The PDK used here is IHP SG13G2 with a modified .lib file: the timing, capacitance and power values were changed, while the .lef, .gds and wire RC files are unchanged. All results below are for the modified .lib, and differ from what the original PDK gives.

===== src/rtl/melody_pkg.sv =====
// Shared constants for the melody sequencer: pitch codes, divider half-periods,
// FSM states and the song table layout with its default tune.
package melody_pkg;

  localparam int PITCH_W   = 4;
  localparam int DUR_W     = 10;
  localparam int ENTRY_W   = PITCH_W + DUR_W;
  localparam int MAX_STEPS = 16;
  localparam int HP_W      = 17;

  // Entry layout is {pitch, dur_ticks}; index i holds step i.
  typedef logic [MAX_STEPS-1:0][ENTRY_W-1:0] song_table_t;

  localparam logic [PITCH_W-1:0] P_REST = 4'd0;
  localparam logic [PITCH_W-1:0] P_C5   = 4'd1;
  localparam logic [PITCH_W-1:0] P_D5   = 4'd2;
  localparam logic [PITCH_W-1:0] P_E5   = 4'd3;
  localparam logic [PITCH_W-1:0] P_F5   = 4'd4;
  localparam logic [PITCH_W-1:0] P_G5   = 4'd5;
  localparam logic [PITCH_W-1:0] P_A5   = 4'd6;
  localparam logic [PITCH_W-1:0] P_B5   = 4'd7;
  localparam logic [PITCH_W-1:0] P_C6   = 4'd8;

  // Codes 9..15 are unused and map to 0, which the FSM treats as a rest.
  localparam logic [HP_W-1:0] HP_TABLE [0:15] = '{
    17'd0,     17'd47778, 17'd42566, 17'd37921,
    17'd35793, 17'd31888, 17'd28409, 17'd25310,
    17'd23889, 17'd0,     17'd0,     17'd0,
    17'd0,     17'd0,     17'd0,     17'd0
  };

  typedef enum logic [2:0] {
    S_IDLE,
    S_LOAD,
    S_PLAY,
    S_GAP,
    S_DONE
  } state_e;

  function automatic logic [HP_W-1:0] hp_of(input logic [PITCH_W-1:0] p);
    return HP_TABLE[p];
  endfunction

  function automatic song_table_t default_song();
    song_table_t t;
    t = '0;
    for (int i = 0; i < 8; i++) t[i] = {PITCH_W'(i + 1), DUR_W'(250)};
    return t;
  endfunction

  localparam song_table_t DEFAULT_SONG = default_song();

endpackage


===== src/rtl/melody_sequencer_tone_divider.sv =====
// Programmable square-wave generator: counts 0..hp, toggling the output on each
// wrap, so one half-period is hp+1 clocks.
module tone_divider
  import melody_pkg::*;
(
  input  logic            clk_50MHz,
  input  logic            reset,
  input  logic            en,
  input  logic            clr,
  input  logic [HP_W-1:0] hp,
  output logic            tone
);

  logic [HP_W-1:0] cnt_q, cnt_d;
  logic            tone_q, tone_d;

  always_comb begin
    cnt_d  = cnt_q;
    tone_d = tone_q;
    if (clr) begin
      cnt_d  = '0;
      tone_d = 1'b0;
    end else if (en) begin
      if (cnt_q == hp) begin
        cnt_d  = '0;
        tone_d = ~tone_q;
      end else begin
        cnt_d = cnt_q + HP_W'(1);
      end
    end
  end

  always_ff @(posedge clk_50MHz or posedge reset) begin
    if (reset) begin
      cnt_q  <= '0;
      tone_q <= 1'b0;
    end else begin
      cnt_q  <= cnt_d;
      tone_q <= tone_d;
    end
  end

  assign tone = tone_q;

endmodule


===== src/rtl/melody_sequencer.sv =====
// Song player: walks the song table, drives one tone divider per note, times note
// and inter-note gap lengths with a tick prescaler, and handles start/stop/loop.
module melody_sequencer
  import melody_pkg::*;
#(
  parameter int unsigned TICK_DIV   = 50000,
  parameter int unsigned GAP_TICKS  = 10,
  parameter int unsigned SONG_LEN   = 8,
  parameter song_table_t SONG_TABLE = DEFAULT_SONG
) (
  input  logic       clk_50MHz,
  input  logic       reset,
  input  logic       start,
  input  logic       stop,
  input  logic       loop_en,
  output logic       tone_out,
  output logic       busy,
  output logic [3:0] step_idx,
  output logic       done
);

  localparam int TW = (TICK_DIV > 1) ? $clog2(TICK_DIV) : 1;
  localparam logic [TW-1:0]    TICK_LAST = TW'(TICK_DIV - 1);
  localparam logic [DUR_W-1:0] GAP_TGT   = DUR_W'(GAP_TICKS);
  localparam logic [3:0]       STEP_LAST = 4'(SONG_LEN - 1);

  state_e            state_q, state_d;
  logic [3:0]        step_q, step_d;
  logic [TW-1:0]     tick_q, tick_d;
  logic [DUR_W-1:0]  dcnt_q, dcnt_d;
  logic [DUR_W-1:0]  dur_q, dur_d;
  logic [HP_W-1:0]   hp_q, hp_d;
  logic              busy_q, busy_d;
  logic              done_q, done_d;

  logic [ENTRY_W-1:0] cur_entry;
  logic [DUR_W-1:0]   span_tgt;
  logic               tick_wrap;
  logic               span_end;
  logic               div_en;
  logic               div_clr;

  assign cur_entry = SONG_TABLE[step_q];
  assign tick_wrap = (tick_q == TICK_LAST);
  assign span_tgt  = (state_q == S_GAP) ? GAP_TGT : dur_q;
  // A zero-length span ends in its first cycle; otherwise on the wrap of its last tick.
  assign span_end  = (span_tgt == '0) ||
                     (tick_wrap && (dcnt_q == span_tgt - DUR_W'(1)));

  always_comb begin
    state_d = state_q;
    step_d  = step_q;
    tick_d  = tick_q;
    dcnt_d  = dcnt_q;
    dur_d   = dur_q;
    hp_d    = hp_q;
    unique case (state_q)
      S_IDLE: begin
        if (start) begin
          state_d = S_LOAD;
          step_d  = '0;
        end
      end
      S_LOAD: begin
        hp_d    = hp_of(cur_entry[ENTRY_W-1:DUR_W]);
        dur_d   = cur_entry[DUR_W-1:0];
        tick_d  = '0;
        dcnt_d  = '0;
        state_d = S_PLAY;
      end
      S_PLAY, S_GAP: begin
        tick_d = tick_wrap ? '0 : tick_q + TW'(1);
        dcnt_d = tick_wrap ? dcnt_q + DUR_W'(1) : dcnt_q;
        if (span_end) begin
          tick_d = '0;
          dcnt_d = '0;
          if (state_q == S_PLAY) begin
            state_d = S_GAP;
          end else if (step_q != STEP_LAST) begin
            step_d  = step_q + 4'd1;
            state_d = S_LOAD;
          end else if (loop_en) begin
            step_d  = '0;
            state_d = S_LOAD;
          end else begin
            state_d = S_DONE;
          end
        end
      end
      S_DONE: begin
        state_d = S_IDLE;
        step_d  = '0;
      end
      default: state_d = S_IDLE;
    endcase
    // stop overrides everything, including a simultaneous start from IDLE
    if (stop) begin
      state_d = S_IDLE;
      step_d  = '0;
      tick_d  = '0;
      dcnt_d  = '0;
    end
    // busy drops in the DONE cycle so it falls together with the done pulse
    busy_d = (state_d == S_LOAD) || (state_d == S_PLAY) || (state_d == S_GAP);
    done_d = (state_d == S_DONE);
  end

  always_ff @(posedge clk_50MHz or posedge reset) begin
    if (reset) begin
      state_q <= S_IDLE;
      step_q  <= '0;
      tick_q  <= '0;
      dcnt_q  <= '0;
      dur_q   <= '0;
      hp_q    <= '0;
      busy_q  <= 1'b0;
      done_q  <= 1'b0;
    end else begin
      state_q <= state_d;
      step_q  <= step_d;
      tick_q  <= tick_d;
      dcnt_q  <= dcnt_d;
      dur_q   <= dur_d;
      hp_q    <= hp_d;
      busy_q  <= busy_d;
      done_q  <= done_d;
    end
  end

  // Clear is driven from the next state so the tone is already low in the
  // first cycle after PLAY is left, whether by GAP or by stop.
  assign div_en  = (state_q == S_PLAY);
  assign div_clr = (state_d != S_PLAY) || (hp_q == '0);

  tone_divider u_tone (
    .clk_50MHz (clk_50MHz),
    .reset     (reset),
    .en        (div_en),
    .clr       (div_clr),
    .hp        (hp_q),
    .tone      (tone_out)
  );

  assign busy     = busy_q;
  assign done     = done_q;
  assign step_idx = step_q;

endmodule


===== config.mk =====
export PLATFORM = ihp-sg13g2
export DESIGN_NAME = melody_sequencer
export DESIGN_NICKNAME = d
export VERILOG_FILES = /design/src/rtl/melody_pkg.sv /design/src/rtl/melody_sequencer_tone_divider.sv /design/src/rtl/melody_sequencer.sv
export SDC_FILE = /design/constraint.sdc
export NUM_CORES = 1
export LEC_CHECK = 0
export ABC_CLOCK_PERIOD_IN_PS = 2600
export BUFFER_PORTS_ARGS = -buffer_cell sg13g2_buf_2
export CORE_MARGIN = 17
export CORE_UTILIZATION = 46
export DETAILED_ROUTE_END_ITERATION = 8
export HOLD_SLACK_MARGIN = 0.1
export LIB_FILES = /design/modified/sg13g2_stdcell_typ_1p20V_25C.lib
export PLACE_DENSITY = 0.62
export SYNTH_ARGS = -nofsm -noshare
export SYNTH_HDL_FRONTEND = slang
export SYNTH_SLANG_ARGS = --single-unit

===== constraint.sdc =====
create_clock -name clk_50MHz -period 2.6 [get_ports clk_50MHz]
set_input_delay 0.39 -clock clk_50MHz [delete_from_list [all_inputs] [get_ports clk_50MHz]]
set_output_delay 0.39 -clock clk_50MHz [all_outputs]
set_load 0.01 [all_outputs]

===== ihp-sg13g2_excerpts/config.mk =====
# Excerpt of ihp-sg13g2/config.mk
# The design's config.mk overrides what is set with ?=.
export DONT_USE_CELLS += \
sg13g2_lgcp_1 \
sg13g2_sighold \
sg13g2_slgcp_1 \
sg13g2_dfrbp_2
export IO_PLACER_V ?= Metal2
export IO_PLACER_H ?= Metal3
export MIN_ROUTING_LAYER    ?= Metal2
export MAX_ROUTING_LAYER    ?= Metal5

===== ihp-sg13g2_excerpts/tech.lef =====
# Excerpt of ihp-sg13g2/lef/sg13g2_tech.lef
LAYER Metal2
  TYPE ROUTING ;
  DIRECTION VERTICAL ;
  PITCH 0.48 ;
  WIDTH 0.20 ;
END Metal2
LAYER Metal3
  TYPE ROUTING ;
  DIRECTION HORIZONTAL ;
  PITCH 0.42 ;
  WIDTH 0.20 ;
END Metal3
LAYER Metal4
  TYPE ROUTING ;
  DIRECTION VERTICAL ;
  PITCH 0.48 ;
  WIDTH 0.20 ;
END Metal4
LAYER Metal5
  TYPE ROUTING ;
  DIRECTION HORIZONTAL ;
  PITCH 0.42 ;
  WIDTH 0.20 ;
END Metal5
# Excerpt of ihp-sg13g2/lef/sg13g2_stdcell.lef
SITE CoreSite
  CLASS CORE ;
  SIZE 0.48 BY 3.78 ;
END CoreSite

===== ihp-sg13g2_excerpts/setRC.tcl =====
# Excerpt of ihp-sg13g2/setRC.tcl
# Resistance in kohm and capacitance in pF, per um of wire. Final timing uses extracted values instead.
set_layer_rc -layer Metal2 -resistance 2.53519E-03 -capacitance 1.69121E-04
set_layer_rc -layer Metal3 -resistance 1.54329E-03 -capacitance 1.82832E-04
set_layer_rc -layer Metal4 -resistance 6.31424E-04 -capacitance 1.66454E-04
set_layer_rc -layer Metal5 -resistance 6.84051E-04 -capacitance 8.57431E-05
set_wire_rc -signal -resistance 2.07259E-03 -capacitance 1.73072E-04
set_wire_rc -clock -resistance 2.48603E-03 -capacitance 1.44812E-04

===== ihp-sg13g2_excerpts/modified/cells.lib =====
/* Modified .lib (not the original IHP SG13G2 values) */
/* Excerpt of the modified library that the flow read. Cells: for some kinds of gate, the type with
   the most instances after synthesis of the first run. Some cells of the worst setup path after
   synthesis of the first run are included. Some of that path's arcs have their delay table, with
   only the index points near the path's slews and loads. Where several tables fit an arc's edges,
   the slowest sets its delay; tables that set no delay on this path are left out. The other tables
   are samples, cut to their first index points. Other cells, attributes and tables are omitted. */
/* /design/modified/sg13g2_stdcell_typ_1p20V_25C.lib (modified) */
library (sg13g2_stdcell_typ_1p20V_25C) {
  delay_model : table_lookup;
  capacitive_load_unit (1,pf);
  leakage_power_unit : "1pW";
  time_unit : "1ns";
  voltage_unit : "1V";
  nom_voltage : 1.2;
  power_lut_template (POWER_7x7ds1) {
    variable_1 : input_transition_time;
    variable_2 : total_output_net_capacitance;
  }
  lu_table_template (TIMING_DELAY_7x7ds1) {
    variable_1 : input_net_transition;
    variable_2 : total_output_net_capacitance;
  }
  power_lut_template (passive_POWER_7x1ds1) {
    variable_1 : input_transition_time;
  }
  cell (sg13g2_a21o_1) {
    area : 12.7008;
    cell_leakage_power : 121.888;
    pin (X) {
      direction : "output";
      function : "((A1*A2)+B1)";
      timing () {
        related_pin : "A2";
        timing_sense : positive_unate;
        timing_type : combinational;
        when : "!B1";
        cell_fall (TIMING_DELAY_7x7ds1) {
          index_1 ("0.0186, 0.0966");
          index_2 ("0.001, 0.0234");
          values ( \
            "0.125691, 0.206291", \
            "0.164755, 0.246177" \
          );
        }
      }
    }
    pin (A1) {
      direction : "input";
      capacitance : 0.00388614;
      rise_capacitance : 0.00387527;
      fall_capacitance : 0.00389702;
    }
    pin (A2) {
      direction : "input";
      capacitance : 0.0040145;
      rise_capacitance : 0.00407749;
      fall_capacitance : 0.00395149;
    }
    pin (B1) {
      direction : "input";
      capacitance : 0.00376323;
      rise_capacitance : 0.00385522;
      fall_capacitance : 0.00367125;
    }
  }
  cell (sg13g2_and2_1) {
    area : 9.072;
    cell_leakage_power : 99.0792;
    pin (X) {
      direction : "output";
      function : "(A*B)";
      timing () {
        related_pin : "A";
        timing_sense : positive_unate;
        timing_type : combinational;
        cell_rise (TIMING_DELAY_7x7ds1) {
          index_1 ("0.0186, 0.0966");
          index_2 ("0.001, 0.0234, 0.039");
          values ( \
            "0.0689494, 0.140485, 0.185936", \
            "0.102427, 0.174975, 0.220347" \
          );
        }
      }
    }
    pin (A) {
      direction : "input";
      capacitance : 0.00343246;
      rise_capacitance : 0.0034349;
      fall_capacitance : 0.00343;
    }
    pin (B) {
      direction : "input";
      capacitance : 0.00342376;
      rise_capacitance : 0.00349583;
      fall_capacitance : 0.0033517;
    }
  }
  cell (sg13g2_buf_1) {
    area : 7.2576;
    cell_leakage_power : 80.5314;
    pin (X) {
      direction : "output";
      function : "A";
    }
    pin (A) {
      direction : "input";
      capacitance : 0.00303294;
      rise_capacitance : 0.00307226;
      fall_capacitance : 0.00299363;
    }
  }
  cell (sg13g2_buf_8) {
    area : 23.5872;
    pin (X) {
      direction : "output";
      function : "A";
      timing () {
        related_pin : "A";
        timing_sense : positive_unate;
        timing_type : combinational;
        cell_rise (TIMING_DELAY_7x7ds1) {
          index_1 ("0.0186, 0.0966");
          index_2 ("0.001, 0.1872");
          values ( \
            "0.0648097, 0.149305", \
            "0.108667, 0.194526" \
          );
        }
      }
    }
    pin (A) {
      direction : "input";
      capacitance : 0.0114781;
      rise_capacitance : 0.0116699;
      fall_capacitance : 0.0112864;
    }
  }
  cell (sg13g2_dfrbpq_1) {
    area : 48.9888;
    cell_leakage_power : 413.518;
    pin (Q) {
      direction : "output";
      function : "IQ";
      timing () {
        related_pin : "CLK";
        timing_sense : non_unate;
        timing_type : rising_edge;
        cell_fall (TIMING_DELAY_7x7ds1) {
          index_1 ("0.0186, 0.0966");
          index_2 ("0.001, 0.0234, 0.039");
          values ( \
            "0.188228, 0.255124, 0.297352", \
            "0.234111, 0.301161, 0.343556" \
          );
        }
      }
    }
    pin (CLK) {
      direction : "input";
      capacitance : 0.00368367;
      rise_capacitance : 0.00394924;
      fall_capacitance : 0.00337385;
      internal_power () {
        rise_power (passive_POWER_7x1ds1) {
          index_1 ("0.0186, 0.0966");
          values ( \
            "0.00751182, 0.00724914" \
          );
        }
      }
    }
    pin (D) {
      direction : "input";
      capacitance : 0.00188809;
      rise_capacitance : 0.00187467;
      fall_capacitance : 0.00190153;
    }
    pin (RESET_B) {
      direction : "input";
      capacitance : 0.00676526;
      rise_capacitance : 0.00677846;
      fall_capacitance : 0.00675425;
    }
    ff (IQ,IQN) {
      clear : "RESET_B'";
      clocked_on : "CLK";
      next_state : "D";
    }
  }
  cell (sg13g2_inv_1) {
    area : 5.4432;
    cell_leakage_power : 37.1719;
    pin (Y) {
      direction : "output";
      function : "!(A)";
      timing () {
        related_pin : "A";
        timing_sense : negative_unate;
        timing_type : combinational;
        cell_rise (TIMING_DELAY_7x7ds1) {
          index_1 ("0.0186, 0.0966, 0.174");
          index_2 ("0.001, 0.0234, 0.039");
          values ( \
            "0.01748, 0.0721624, 0.108916", \
            "0.0338584, 0.108272, 0.146491", \
            "0.0420404, 0.136876, 0.179551" \
          );
        }
      }
    }
    pin (A) {
      direction : "input";
      capacitance : 0.00309685;
      rise_capacitance : 0.00315274;
      fall_capacitance : 0.00304097;
    }
  }
  cell (sg13g2_mux2_1) {
    area : 18.144;
    cell_leakage_power : 219.242;
    pin (X) {
      direction : "output";
      function : "(!S*A0)+(S*A1)";
      timing () {
        related_pin : "S";
        timing_sense : negative_unate;
        timing_type : combinational;
        when : "(A0 * !A1)";
        cell_rise (TIMING_DELAY_7x7ds1) {
          index_1 ("0.0186, 0.0966");
          index_2 ("0.001, 0.0234");
          values ( \
            "0.140986, 0.225461", \
            "0.181613, 0.266215" \
          );
        }
      }
    }
    pin (A0) {
      direction : "input";
      capacitance : 0.00364252;
      rise_capacitance : 0.00369814;
      fall_capacitance : 0.00358688;
    }
    pin (A1) {
      direction : "input";
      capacitance : 0.00377884;
      rise_capacitance : 0.00383424;
      fall_capacitance : 0.00372344;
    }
    pin (S) {
      direction : "input";
      capacitance : 0.00661591;
      rise_capacitance : 0.00667653;
      fall_capacitance : 0.00655528;
    }
  }
  cell (sg13g2_nand2_1) {
    area : 7.2576;
    cell_leakage_power : 74.746;
    pin (Y) {
      direction : "output";
      function : "!(A*B)";
    }
    pin (A) {
      direction : "input";
      capacitance : 0.00277049;
      rise_capacitance : 0.00281053;
      fall_capacitance : 0.00273045;
    }
    pin (B) {
      direction : "input";
      capacitance : 0.002859;
      rise_capacitance : 0.00297219;
      fall_capacitance : 0.00274579;
    }
  }
  cell (sg13g2_nand3b_1) {
    area : 12.7008;
    pin (Y) {
      direction : "output";
      function : "!(!A_N*B*C)";
      timing () {
        related_pin : "A_N";
        timing_sense : positive_unate;
        timing_type : combinational;
        cell_fall (TIMING_DELAY_7x7ds1) {
          index_1 ("0.0186, 0.0966, 0.174");
          index_2 ("0.001, 0.0234");
          values ( \
            "0.0700563, 0.196932", \
            "0.0990923, 0.225986", \
            "0.116961, 0.243923" \
          );
        }
      }
    }
    pin (A_N) {
      direction : "input";
      capacitance : 0.00213366;
      rise_capacitance : 0.00216242;
      fall_capacitance : 0.00210489;
    }
    pin (B) {
      direction : "input";
      capacitance : 0.00285417;
      rise_capacitance : 0.00295564;
      fall_capacitance : 0.00275268;
    }
    pin (C) {
      direction : "input";
      capacitance : 0.00287025;
      rise_capacitance : 0.0029867;
      fall_capacitance : 0.00275379;
    }
  }
  cell (sg13g2_nor2_1) {
    area : 7.2576;
    cell_leakage_power : 82.0943;
    pin (Y) {
      direction : "output";
      function : "!(A+B)";
      timing () {
        related_pin : "A";
        timing_sense : negative_unate;
        timing_type : combinational;
        cell_rise (TIMING_DELAY_7x7ds1) {
          index_1 ("0.0186, 0.0966");
          index_2 ("0.001, 0.0234, 0.039");
          values ( \
            "0.0411089, 0.169459, 0.257442", \
            "0.0642984, 0.199959, 0.288239" \
          );
        }
      }
    }
    pin (A) {
      direction : "input";
      capacitance : 0.00389207;
      rise_capacitance : 0.00385559;
      fall_capacitance : 0.00392855;
    }
    pin (B) {
      direction : "input";
      capacitance : 0.0037364;
      rise_capacitance : 0.00383075;
      fall_capacitance : 0.00364204;
    }
  }
  cell (sg13g2_o21ai_1) {
    area : 9.072;
    cell_leakage_power : 124.107;
    pin (Y) {
      direction : "output";
      function : "!((A1+A2)*B1)";
      timing () {
        related_pin : "A1";
        timing_sense : negative_unate;
        timing_type : combinational;
        cell_fall (TIMING_DELAY_7x7ds1) {
          index_1 ("0.0186, 0.0966");
          index_2 ("0.001, 0.0234");
          values ( \
            "0.0463427, 0.141384", \
            "0.0732122, 0.176555" \
          );
        }
      }
      internal_power () {
        related_pin : "B1";
        rise_power (POWER_7x7ds1) {
          index_1 ("0.0186, 0.0966");
          index_2 ("0.001, 0.0234");
          values ( \
            "0.00195054, 0.00254204", \
            "0.0017739, 0.00227019" \
          );
        }
      }
    }
    pin (A1) {
      direction : "input";
      capacitance : 0.00421444;
      rise_capacitance : 0.00433023;
      fall_capacitance : 0.00409865;
    }
    pin (A2) {
      direction : "input";
      capacitance : 0.00417575;
      rise_capacitance : 0.00440942;
      fall_capacitance : 0.00394207;
    }
    pin (B1) {
      direction : "input";
      capacitance : 0.00401204;
      rise_capacitance : 0.00412453;
      fall_capacitance : 0.00389955;
    }
  }
  cell (sg13g2_or3_1) {
    area : 12.7008;
    pin (X) {
      direction : "output";
      function : "(A+B+C)";
      timing () {
        related_pin : "B";
        timing_sense : positive_unate;
        timing_type : combinational;
        cell_rise (TIMING_DELAY_7x7ds1) {
          index_1 ("0.0966, 0.174, 0.3294");
          index_2 ("0.001, 0.0234");
          values ( \
            "0.118997, 0.198454", \
            "0.149301, 0.230268", \
            "0.193351, 0.277072" \
          );
        }
      }
    }
    pin (A) {
      direction : "input";
      capacitance : 0.00329467;
      rise_capacitance : 0.00330811;
      fall_capacitance : 0.00328125;
    }
    pin (B) {
      direction : "input";
      capacitance : 0.00321009;
      rise_capacitance : 0.00325676;
      fall_capacitance : 0.00316342;
    }
    pin (C) {
      direction : "input";
      capacitance : 0.00305191;
      rise_capacitance : 0.00317423;
      fall_capacitance : 0.00292961;
    }
  }
  cell (sg13g2_or4_1) {
    area : 14.5152;
    cell_leakage_power : 75.7065;
    pin (X) {
      direction : "output";
      function : "(A+B+C+D)";
    }
    pin (A) {
      direction : "input";
      capacitance : 0.00328657;
      rise_capacitance : 0.0033033;
      fall_capacitance : 0.00326984;
    }
    pin (B) {
      direction : "input";
      capacitance : 0.00317138;
      rise_capacitance : 0.00321596;
      fall_capacitance : 0.00312682;
    }
    pin (C) {
      direction : "input";
      capacitance : 0.00312978;
      rise_capacitance : 0.00319452;
      fall_capacitance : 0.00306504;
    }
    pin (D) {
      direction : "input";
      capacitance : 0.00302551;
      rise_capacitance : 0.00315794;
      fall_capacitance : 0.00289307;
    }
  }
  cell (sg13g2_xor2_1) {
    area : 14.5152;
    cell_leakage_power : 160.791;
    pin (X) {
      direction : "output";
      function : "(A^B)";
      timing () {
        related_pin : "A";
        timing_sense : non_unate;
        timing_type : combinational;
        cell_rise (TIMING_DELAY_7x7ds1) {
          index_1 ("0.0186, 0.0966");
          index_2 ("0.001, 0.0234, 0.039");
          values ( \
            "0.0839785, 0.272654, 0.401877", \
            "0.124896, 0.319987, 0.449631" \
          );
        }
      }
      internal_power () {
        related_pin : "B";
        rise_power (POWER_7x7ds1) {
          index_1 ("0.0186, 0.0966, 0.174");
          index_2 ("0.001, 0.0234, 0.039");
          values ( \
            "0.00905429, 0.00852078, 0.00824497", \
            "0.00816635, 0.00809562, 0.00791741", \
            "0.00796803, 0.00799501, 0.00786423" \
          );
        }
      }
    }
    pin (A) {
      direction : "input";
      capacitance : 0.00563036;
      rise_capacitance : 0.00569738;
      fall_capacitance : 0.00556334;
    }
    pin (B) {
      direction : "input";
      capacitance : 0.0050329;
      rise_capacitance : 0.00511243;
      fall_capacitance : 0.00495336;
    }
  }
}

(results with the modified .lib)
-- After elaboration in Yosys (flattened, before gate mapping)
Memories as Yosys holds them, arrays and structs flattened. A register that Yosys moved wholly into a read port is not among the register bits.
Index checks and enable logic that the tools add are counted.
- register bits: 63
- ROM bits: 496
- input port bits: 5
- output and inout bits: 7
- word-level logic and storage cells: 83
- memories: 2
- $add $sub $neg: 5
- $lt $le $gt $ge: 1
- equality and inequality tests: 18
- muxes and demuxes: 30
- bitwise logic cells: 2
- reduce and logical (&&, ||, !) cells: 16
- memories (memory ; depth ; width ; rd ports ; clocked after memory_dff ; wr ports ; RTL line ; RTL):
    (no name shown) ; 16 ; 17 ; 1 ; 1 ; 0 ; melody_pkg.sv:41 ; return HP_TABLE[p];
    (no name shown) ; 16 ; 14 ; 1 ; 0 ; 0 ; melody_sequencer.sv:43 ; assign cur_entry = SONG_TABLE[step_q];
- operator list (cell ; count):
    two-way mux 17 bit ; 3
    two-way mux 16 bit ; 3
    two-way mux 10 bit ; 4
    one-hot mux 16 bit (2 select lines) ; 1
    two-way mux 4 bit ; 6
    one-hot mux 10 bit (2 select lines) ; 1
    two-way mux 3 bit ; 6
    adder 17 x 1 -> 17 bit, second input constant ; 1
    equality test 17 bit ; 1
    zero test 17 bit ; 1
    adder 16 x 1 -> 16 bit, second input constant ; 1
    equality test 16 bit, second input constant ; 1
    two-way mux 14 bit ; 1
    equality test 3 x 2 -> 1 bit, second input constant ; 4
    one-hot mux 4 bit (3 select lines) ; 1
    adder 10 x 1 -> 10 bit, second input constant ; 1
    equality test 10 bit ; 1
    zero test 10 bit ; 1
    subtractor 10 x 1 -> 10 bit, second input constant ; 1
    inequality test 3 bit, second input constant ; 3
    one-hot mux 3 bit (3 select lines) ; 1
    inequality test 4 bit, second input constant ; 2
    equality test 3 x 1 -> 1 bit, second input constant ; 2
    equality test 3 bit, second input constant ; 2
    16 further kinds ; 23

-- Depth between registers and ports, before layout
Gate-level depths: netlist of the first run.
- depth after elaboration: 13
- mapped depth: 11
- gate-level depth less buffers: 7

-- Modules after synthesis
From an unflattened synthesis of the first run, not the netlist that was laid out.
- cells, all modules: 448
- area total of the unflattened synthesis: 7284.4 um^2
- modules (own cells, without submodules) (module ; instances ; cells each ; area an instance (um^2) ; seq. area each (um^2)):
    melody_sequencer ; 1 ; 335 ; 5250.5 ; 2498.4
    tone_divider ; 1 ; 113 ; 2033.9 ; 881.8

-- Least setup slack after synthesis of the first run
Ideal clock, no wire load.
- path type: flip-flop to flip-flop
- start point: register, netlist name done
- end point: register u_tone.cnt_q[9]
- library setup time: 0.149 ns
- arrival time: 1.846 ns
- data required time: 2.451 ns
- path slack: 0.605 ns
- cell stages (with the launch flop): 12
- path buffers: 4
- period minus slack after synthesis: 1.995 ns
- path through: dfrbpq_1 > buf_4 > nand3b_1 > mux2_1 > nand4_1 > buf_4 > a221oi_1 > or3_1 > buf_8 > buf_16 > o21ai_1 > a21o_1
- RTL lines (what ; RTL line ; RTL):
    end signal, assigned ; melody_sequencer_tone_divider.sv:38 ; cnt_q <= cnt_d;
    end, declared ; melody_sequencer_tone_divider.sv:14 ; logic [HP_W-1:0] cnt_q, cnt_d;

-- Final worst setup path of the first run
- start point: register tick_q[0]
- end point: register u_tone.cnt_q[6]
- longest elaborated chain between the ends: 9
- elaborated cells on any way between the ends: 10
- classes of those cells: eq/ne (2); mux (4); reduce/logical (4)
- RTL lines (what ; RTL line ; RTL):
    start, declared ; melody_sequencer.sv:29 ; logic [TW-1:0] tick_q, tick_d;
    start signal, assigned ; melody_sequencer.sv:121 ; tick_q <= tick_d;
    equality test 16 bit * ; melody_sequencer.sv:44 ; assign tick_wrap = (tick_q == TICK_LAST);
    logical AND 1 bit * ; melody_sequencer.sv:48 ; (tick_wrap && (dcnt_q == span_tgt - DUR_W'(1)));
    logical OR 1 bit * ; melody_sequencer.sv:47 ; assign span_end = (span_tgt == '0) ||
    two-way mux 3 bit * ; melody_sequencer.sv:74 ; if (span_end) begin
    one-hot mux 3 bit (3 select lines) * ; melody_sequencer.sv:57 ; unique case (state_q)
    two-way mux 3 bit * ; melody_sequencer.sv:97 ; if (stop) begin
    net state_d[0] ; melody_sequencer.sv:27 ; state_e state_q, state_d;
    inequality test 3 x 2 -> 1 bit * ; melody_sequencer.sv:133 ; assign div_clr = (state_d != S_PLAY) || (hp_q == '0);
    logical OR 1 bit * ; melody_sequencer.sv:133 ;
    two-way mux 17 bit / nonzero test 2 bit (equally long branches) ; -- ;
The timed path passes the listed nets; every way through them passes the cells marked *.
A chain may end at the register's enable or synchronous reset.

-- Use of the excerpt's cells after synthesis of the first run
- cells by type (cell ; count ; total area (um^2)):
    dfrbpq_1 ; 69 ; 3380.2
    nor2_1 ; 44 ; 319.3
    o21ai_1 ; 38 ; 344.7
    nand2_1 ; 35 ; 254.0
    xor2_1 ; 28 ; 406.4
    inv_1 ; 25 ; 136.1
    a21o_1 ; 23 ; 292.1
    buf_1 ; 15 ; 108.9
    and2_1 ; 13 ; 117.9
    or4_1 ; 8 ; 116.1
    nand3b_1 ; 5 ; 63.5
    mux2_1 ; 3 ; 54.4
    or3_1 ; 2 ; 25.4
    buf_8 ; 1 ; 23.6
    types not in the excerpt (19) ; 150 ; 1643.7
    total ; 459 ; 7286.4

-- Cell delays on the worst setup path before layout of the first run
Ideal clock, no wire load.
- path type: flip-flop to flip-flop
- clock arrival at the launching flip-flop: 0.0000 ns
- arc by arc (cell ; timing arc ; edge in and out ; slew at the input (ns) ; fanout ; output load (pF) ; cell delay (ns)):
    dfrbpq_1 ; CLK->Q ; rise->fall ; 0.0000 ; 2 ; 0.0148 ; 0.2183
    buf_4 ; A->X ; fall->fall ; 0.0658 ; 10 ; 0.0346 ; 0.1260
    nand3b_1 ; A_N->Y ; fall->fall ; 0.0488 ; 1 ; 0.0066 ; 0.1128
    mux2_1 ; S->X ; fall->rise ; 0.0799 ; 2 ; 0.0062 ; 0.1924
    nand4_1 ; B->Y ; rise->fall ; 0.0542 ; 1 ; 0.0048 ; 0.1042
    buf_4 ; A->X ; fall->fall ; 0.0940 ; 6 ; 0.0222 ; 0.1317
    a221oi_1 ; A2->Y ; fall->rise ; 0.0395 ; 5 ; 0.0150 ; 0.3147
    or3_1 ; B->X ; rise->rise ; 0.3173 ; 1 ; 0.0117 ; 0.2297
    buf_8 ; A->X ; rise->rise ; 0.0761 ; 4 ; 0.0528 ; 0.1209
    buf_16 ; A->X ; rise->rise ; 0.0483 ; 10 ; 0.0376 ; 0.0900
    o21ai_1 ; A1->Y ; rise->fall ; 0.0286 ; 1 ; 0.0040 ; 0.0624
    a21o_1 ; A2->X ; fall->fall ; 0.0470 ; 1 ; 0.0019 ; 0.1432
- arrival time: 1.8464 ns
- data required time: 2.4515 ns
- path slack: 0.6051 ns

(results with the modified .lib)
==> out/qor.yml, run 1 <==
taps: 0
crit_slowest_cell: "a221oi_1"
syn_to_final_growth_pct: 8.242
fin_crit_sh_pct: 91.36
portBuffers: 11
multi_input_area_mm2: 0.003453
critPathArrivalTime_ns: 2.69
grt_overflow_total: 0
period_minus_slack_ns: 2.375
fmax_ghz: 0.4210
gp_congestion: 0.4703
critical_path.top_delay_family: "simple AND/OR/NAND/NOR gates"
cts.sinks: 69
rows: 32
htree_levels: 4
status: "finished with violations"
finalWirelength_um: 12350
grt_pass1_vias: 3480
cts_tree: "built"
ff_latch_area_mm2: 0.003380
cts_made_buffers: 17
yosys_warnings: 1
netlist_instances: 459
cp_slowest_stage_delay_ns: 0.45
synth_seq_area_share_pct: 46.39
synthSimpleGateAreaFrac_pct: 27.94
p_leak_uw: 0.4461
drc: 0
synth_comb_area_leader: "simple AND/OR/NAND/NOR gates"
worst_pin_slew_ns: 0.4190
antenna_found_initial: 0
fin_skew_ns: 0.006201
die_h_um: 159.9
clk_transition_reported_paths_ns: 0.05
start_util_pct: 48.08
cpMostUsedCell: "nand4_1"
grt_setup_unrepaired: "no"
seqPwrFrac_pct: 49.5
synth_cell_types: 33
die_w_um: 159.9
startpoint: "tick_q[0]"
irDropWorstVdd_mv: 4.877
maxCapViolCount: 0
design_area_mm2: 0.007887
hold_ws_ns: 0.2623
cts_hold_buf: 0
synth-xor-area-share_pct: 6.375
path_max_fanout: 8
hold_viol_final: 0
p_switching_uw: 701.8
placed_cell_area_mm2: 0.007395
drtIter0Drc: 203
path_cells: "nand4_1 -> nor4_2 -> nand4_1 -> a221oi_1 -> or3_1 -> buf_1 -> o21ai_1 -> a21o_1"
grt_pass1_wl_um: 20780
drive_above_1_share_pct: 8.511
grt_max_degree: 17
clk-insertion-delay-late_ns: 0.46
antenna_left: 0
wl_per_cell_um: 23.89
final_common_cell: "dfrbpq_1"
dp_hpwl_um: 9296
track_usage_pct: 6.999
slew_headroom_pct: 83.29
worst_setup_path_end_kind: "flop"
n_antenna_cell: 0
cts.path.max_buffers: 2
dr.pass1.iters: 4
hp-class: "in2async"
drv_fanout: 1
ys_ff_latch: 69
powerDensity_mw_per_mm2: 289.3
synth_compound_area_share_pct: 12.32
syn_nets: 464
r2r-start: "tick_q[0]"
mostFrequentLayoutCells: "69 x dfrbpq_1, 45 x buf_1, 44 x nor2_1, 38 x o21ai_1, 35 x nand2_1"
num_vias: 3368
path_class: "reg2reg"
synth.area.mux_share_pct: 0.7470
slew_viol_final: 0
syn_avg_cell_area_um2: 15.88
reg2reg_slack_ns: 0.22
cts_resized: 0
fin_util_pct: 52.05
worst-path-buf-inv: 1
postCtsSetupBuffers: 0
setup_tns_ns: 0
vias_per_cell: 6.515
fp.dieArea_mm2: 0.02556
crit_path_start_kind: "flop"
fillCellCount: 891
power_frac_comb_pct: 18.2
io_pins: 12
synth_area_mm2: 0.007287
ys.flop_type: "dfrbpq_1"
core_area_mm2: 0.01515
setup_viol: 0
p_sw_share_pct: 30.76
p_clk_share_pct: 32.3
required_ns: 2.92
violations: "fanout limit"
root_buffer: "buf_4"
nets: 513
p_int_uw: 1579
-- worst paths after layout --
path,to,depth (start not counted)
min in group clk_50MHz,done,3
max,u_tone.cnt_q[6],8
max in group asynchronous,state_q[0],4
min,u_tone.cnt_q[9],2
min reg2reg,u_tone.tone,2
max reg2reg,u_tone.cnt_q[6],8
-- power groups by stage --
| stage | Combinational (µW) | Clock, µW | Sequential, µW |
|---|---|---|---|
| 2_1_floorplan | 350 | 0 | 1120 |
| 3_3_place_gp | 406 | 0 | 1140 |
| 3_5_place_dp | 414 | 0 | 1140 |
| 4_1_cts | 415 | 749 | 1130 |
| 5_1_grt | 465 | 800 | 1140 |
| 6_report | 416 | 736 | 1130 |
-- registers in the layout, indices dropped and copies added (netlist names) --
name,cells
state_q,2
u_tone.tone,1
done,1
dur_q,1
step_idx,4
dcnt_q,10
u_tone.cnt_q,17
busy,1
tick_q,16
hp_q,16
-- metrics by stage --
stage | instances | power [µW] | setup slack (ns)
after floorplan | 459 | 1475 | 0.5493
after global placement | 489 | 1546 | 0.2969
after detailed placement | 489 | 1557 | 0.1893
after CTS | 517 | 2293 | 0.1944
after global routing | 517 | 2403 | 0.007243
final | 517 | 2282 | 0.2247
-- worst reg2reg max path, delay by kind of cell (launching register included) --
kind	cells	stage delay, ns
AND/OR/NAND/NOR	4	0.96
AO/OA/AOI/OAI	3	0.73
flip-flops	1	0.29
buffers and inverters	1	0.25
-- area by class of cell --
class / instances / share of cell area [%]
multi-input combinational: 339 / 43.78
sequential: 69 / 42.86
clock buffer: 28 / 6.234
timing repair buffer: 56 / 5.406
inverter: 25 / 1.725
-- synthesized netlist by cell type, types with 5 or more instances --
library cell / n / area (µm²)
nor4_1: 21 / 228.6
nand2_1: 35 / 254.0
nor2b_1: 6 / 54.43
nor3_1: 20 / 181.4
a22oi_1: 5 / 54.24
dfrbpq_1: 69 / 3380
xor2_1: 28 / 406.4
a21o_1: 23 / 292.1
or4_1: 8 / 116.1
and2_1: 13 / 117.9
or2_1: 7 / 63.50
inv_1: 25 / 136.1
a21oi_1: 18 / 163.3
nand2b_1: 14 / 127.0
buf_1: 15 / 108.9
nand4_1: 15 / 163.3
nand3_1: 16 / 145.2
nand3b_1: 5 / 63.50
o21ai_1: 38 / 344.7
nor2_1: 44 / 319.3
-- routing by layer --
layer | routed length, µm | track usage, % | vias up
Metal3 | 5770 | 11.27 | 51
Metal1 | - | - | 1771
Metal4 | 232 | 0 | 0
Metal2 | 6349 | 17.44 | 1546
Metal5 | 0 | 0 | -
-- cell families after synthesis --
logic type,count (synthesis)
xor gates and xnor gates,32
buffers and inverters,51
muxes,3
AOI/OAI and AO/OA,87
DFF,69
and+or+nand+nor,217
Power figures use the tool's default switching activity.
==> run 2: changes to the inputs <==
--- a/config.mk
+++ b/config.mk
@@ -5,6 +5,7 @@
 export SDC_FILE = /design/constraint.sdc
 export NUM_CORES = 1
 export LEC_CHECK = 0
+export ABC_AREA = 1
 export ABC_CLOCK_PERIOD_IN_PS = 2600
 export BUFFER_PORTS_ARGS = -buffer_cell sg13g2_buf_2
 export CORE_MARGIN = 17
(results with the modified .lib)
==> run 2 against run 1 <==
Against the previous run:
- sequential share of layout area fell by 0.19 points
- the run still ends with fanout limit unresolved
- critical path type unchanged
- synthesized cell count grew 13%
- synthesized area rose by 0.25%
- clock skew grew 0.0014 ns
- fmax grew 22%
- design area rose by 0.44%
- via count increased by 0.71%
- hold slack worse by 0.083 ns
- cell count increased by 11%
- die area rose by 0.19%
==> out/qor.yml, run 2 <==
wirelength_metal2_um: 6009  # was 6349 µm
syn_nets: 525  # was 464
track_usage_pct: 6.558  # was 6.999%
postCtsSetupBuffers: 0  # unchanged
yosys_warnings: 1  # unchanged
top_register: "u_tone.cnt_q"  # unchanged
top_regs: "u_tone.cnt_q x17, hp_q x16, tick_q x16"  # unchanged
synthSimpleGateAreaFrac_pct: 31.52  # was 27.94%
clk_transition_reported_paths_ns: 0.04  # was 0.05 ns
num_vias: 3392  # was 3,368
grt_overflow_total: 0  # unchanged
gp_congestion: 0.4664  # was 0.4703
dr.pass1.iters: 4  # unchanged
core_area_mm2: 0.01515  # unchanged
ys_top_cells_by_count: "103 x nand2_1, 85 x inv_1, 69 x dfrbpq_1, 57 x nand3_1, 36 x o21ai_1"  # was 69 x dfrbpq_1, 44 x nor2_1, 38 x o21ai_1, 35 x nand2_1, 28 x xor2_1
path_max_fanout: 8  # unchanged
worst_pin_slew_ns: 0.3278  # was 0.4190 ns
grt_pass1_vias: 3449  # was 3,480
mostFrequentLayoutCells: "103 x nand2_1, 85 x inv_1, 69 x dfrbpq_1, 57 x nand3_1, 36 x o21ai_1"  # was 69 x dfrbpq_1, 45 x buf_1, 44 x nor2_1, 38 x o21ai_1, 35 x nand2_1
antenna_left: 0  # unchanged
grt_max_degree: 17  # unchanged
status: "finished with violations"  # unchanged
drv_fanout: 1  # unchanged
rows: 32  # unchanged
syn_to_final_growth_pct: 8.445  # was 8.242%
root_buffer: "buf_4"  # unchanged
setup_viol: 0  # unchanged
powerDensity_mw_per_mm2: 256.0  # was 289.3 mW/mm²
route.metal3.wl_um: 5334  # was 5770 µm
vias_per_cell: 5.889  # was 6.515
start_util_pct: 48.20  # was 48.08%
cts_resized: 0  # unchanged
placed_cell_area_mm2: 0.007430  # was 0.007395 mm²
fmax_ghz: 0.5134  # was 0.4210 GHz
violations: "fanout limit"  # unchanged
final_common_cell: "nand2_1"  # was dfrbpq_1
fp.dieArea_mm2: 0.02560  # was 0.02556 mm²
nets: 572  # was 513
critPathArrivalTime_ns: 2.23  # was 2.69 ns
finalWirelength_um: 11660  # was 12,350 µm
irDropWorstVdd_mv: 4.224  # was 4.877 mV
fin_crit_sh_pct: 74.91  # was 91.36%
fin_skew_ns: 0.007638  # was 0.006201 ns
die_h_um: 160.0  # was 159.9 µm
antenna_found_initial: 0  # unchanged
worst_setup_path_end_kind: "flop"  # unchanged
drc: 0  # unchanged
synth-xor-area-share_pct: 6.359  # was 6.375%
netlist_instances: 520  # was 459
yosys.cell_count.top_type: "nand2_1"  # was dfrbpq_1
synth.area.top_cells: "dfrbpq_1 46%, nand2_1 10%, nand3_1 7.1%, inv_1 6.3%, xnor2_1 5.2%"  # was dfrbpq_1 46%, xor2_1 5.6%, o21ai_1 4.7%, nor2_1 4.4%, a21o_1 4.0%
setup_tns_ns: 0  # unchanged
io_pins: 12  # unchanged
drtIter0Drc: 218  # was 203
hold_ws_ns: 0.1791  # was 0.2623 ns
synth_comb_area_leader: "simple AND/OR/NAND/NOR gates"  # unchanged
maxCapViolCount: 0  # unchanged
cts_tree: "built"  # unchanged
slew_headroom_pct: 86.93  # was 83.29%
hp-class: "in2reg"  # was in2async
ys_ff_latch: 69  # unchanged
synth.area.mux_share_pct: 0.2484  # was 0.7470%
wl_per_cell_um: 20.25  # was 23.89 µm
synth_seq_area_share_pct: 46.27  # was 46.39%
dr_wl_metal4_um: 318  # was 232 µm
setup_slack_ns: 0.6522  # was 0.2247 ns
cts_made_buffers: 17  # unchanged
cts.sinks: 69  # unchanged
taps: 0  # unchanged
synth_area_mm2: 0.007305  # was 0.007287 mm²
grt_setup_unrepaired: "no"  # unchanged
pre_cts_ws_ns: 0.6846  # was 0.1893 ns
cts.path.max_buffers: 2  # unchanged
required_ns: 2.88  # was 2.92 ns
portBuffers: 11  # unchanged
htree_levels: 4  # unchanged
design_area_mm2: 0.007922  # was 0.007887 mm²
synth_compound_area_share_pct: 6.159  # was 12.32%
synth_cell_types: 30  # was 33
syn_avg_cell_area_um2: 14.05  # was 15.88 µm²
slew_viol_final: 0  # unchanged
ys.flop_type: "dfrbpq_1"  # unchanged
largest_reg_flops: 17  # unchanged
p_leak_uw: 0.4420  # was 0.4461 µW
period_minus_slack_ns: 1.948  # was 2.375 ns
drive_above_1_share_pct: 12.67  # was 8.511%
clk-insertion-delay-late_ns: 0.45  # was 0.46 ns
path_class: "reg2reg"  # unchanged
cts_hold_buf: 0  # unchanged
dp_hpwl_um: 9094  # was 9296 µm
grt_pass1_wl_um: 19840  # was 20,780 µm
netlist.area_leader.share_pct: 46.27  # was 46.39%
n_antenna_cell: 0  # unchanged
crit_path_start_kind: "flop"  # unchanged
hold_viol_final: 0  # unchanged
die_w_um: 160.0  # was 159.9 µm
synth.largest_area_cell: "dfrbpq_1"  # unchanged
-- run 2: cell types whose count changed after synthesis, moves of 14 or more --
cell | previous run | this run
a21oi_1 | 18 | 4
inv_1 | 25 | 85
a21o_1 | 23 | 2
xor2_1 | 28 | 6
nand3_1 | 16 | 57
nor4_1 | 21 | 7
nand2_2 | 0 | 20
xnor2_1 | 4 | 26
nand2_1 | 35 | 103
-- run 2: report_power, final --
part           internal, µW  switching (µW)
clock                   365             369
combinational          68.0             162
sequential             1020            39.9
-- run 2: cell type report --
cell class / instances / area, µm²
Inverter: 91 / 509.8
Multi-Input combinational cell: 349 / 3235
Timing Repair Buffer: 39 / 304.8
Clock buffer: 28 / 491.7
Fill cell: 912 / 7232
Sequential cell: 69 / 3380
-- run 2: cells by family after synthesis --
family / count (synthesis)
muxes: 1
and+or+nand+nor: 269
buffers and inverters: 102
DFF: 69
xor gates and xnor gates: 32
AOI/OAI and AO/OA: 47
-- run 2: worst paths after layout --
| check | from | endpoint | slack, ns | depth (start not counted) |
|---|---|---|---|---|
| setup / recovery | tick_q[0] | dcnt_q[1] | 0.65 | 16 |
| setup reg to reg | tick_q[0] | dcnt_q[1] | 0.65 | 16 |
| min in group asynchronous | reset | step_idx[2] | 0.27 | 2 |
| hold reg to reg | u_tone.tone | u_tone.tone | 0.37 | 2 |
| max in group asynchronous | reset | dcnt_q[7] | 1.57 | 4 |
| hold / removal | loop_en | done | 0.18 | 4 |
-- run 2: metal layers --
| layer | track usage (%) | part of all wire, % |
|---|---|---|
| Metal5 | 0 | 0 |
| Metal4 | 0.2469 | 2.7 |
| Metal3 | 10.88 | 46 |
| Metal2 | 15.66 | 52 |
-- run 2: worst max-delay path: stages (launching register included) --
cell and delay (ns):
dfrbpq_1 0.29, nand2_2 0.08, nor2_2 0.11, nand3_1 0.11, nor2_2 0.09, nand2_1 0.07, nand2_2 0.05, inv_1 0.04
nand2_2 0.05, inv_2 0.07, nand2b_1 0.05, nand2_2 0.09, inv_2 0.11, buf_1 0.17, buf_1 0.22, nand3_1 0.12
o21ai_1 0.07
-- run 2: through the flow --
| step | cells | util, % | power, µW |
|---|---|---|---|
| after floorplan | 520 | - | 1252 |
| after global placement | 548 | 49.03 | 1304 |
| after detailed placement | 548 | 49.03 | 1309 |
| after CTS | 576 | 52.27 | 2048 |
| after global routing | 576 | 52.27 | 2128 |
| final | 576 | 52.27 | 2028 |
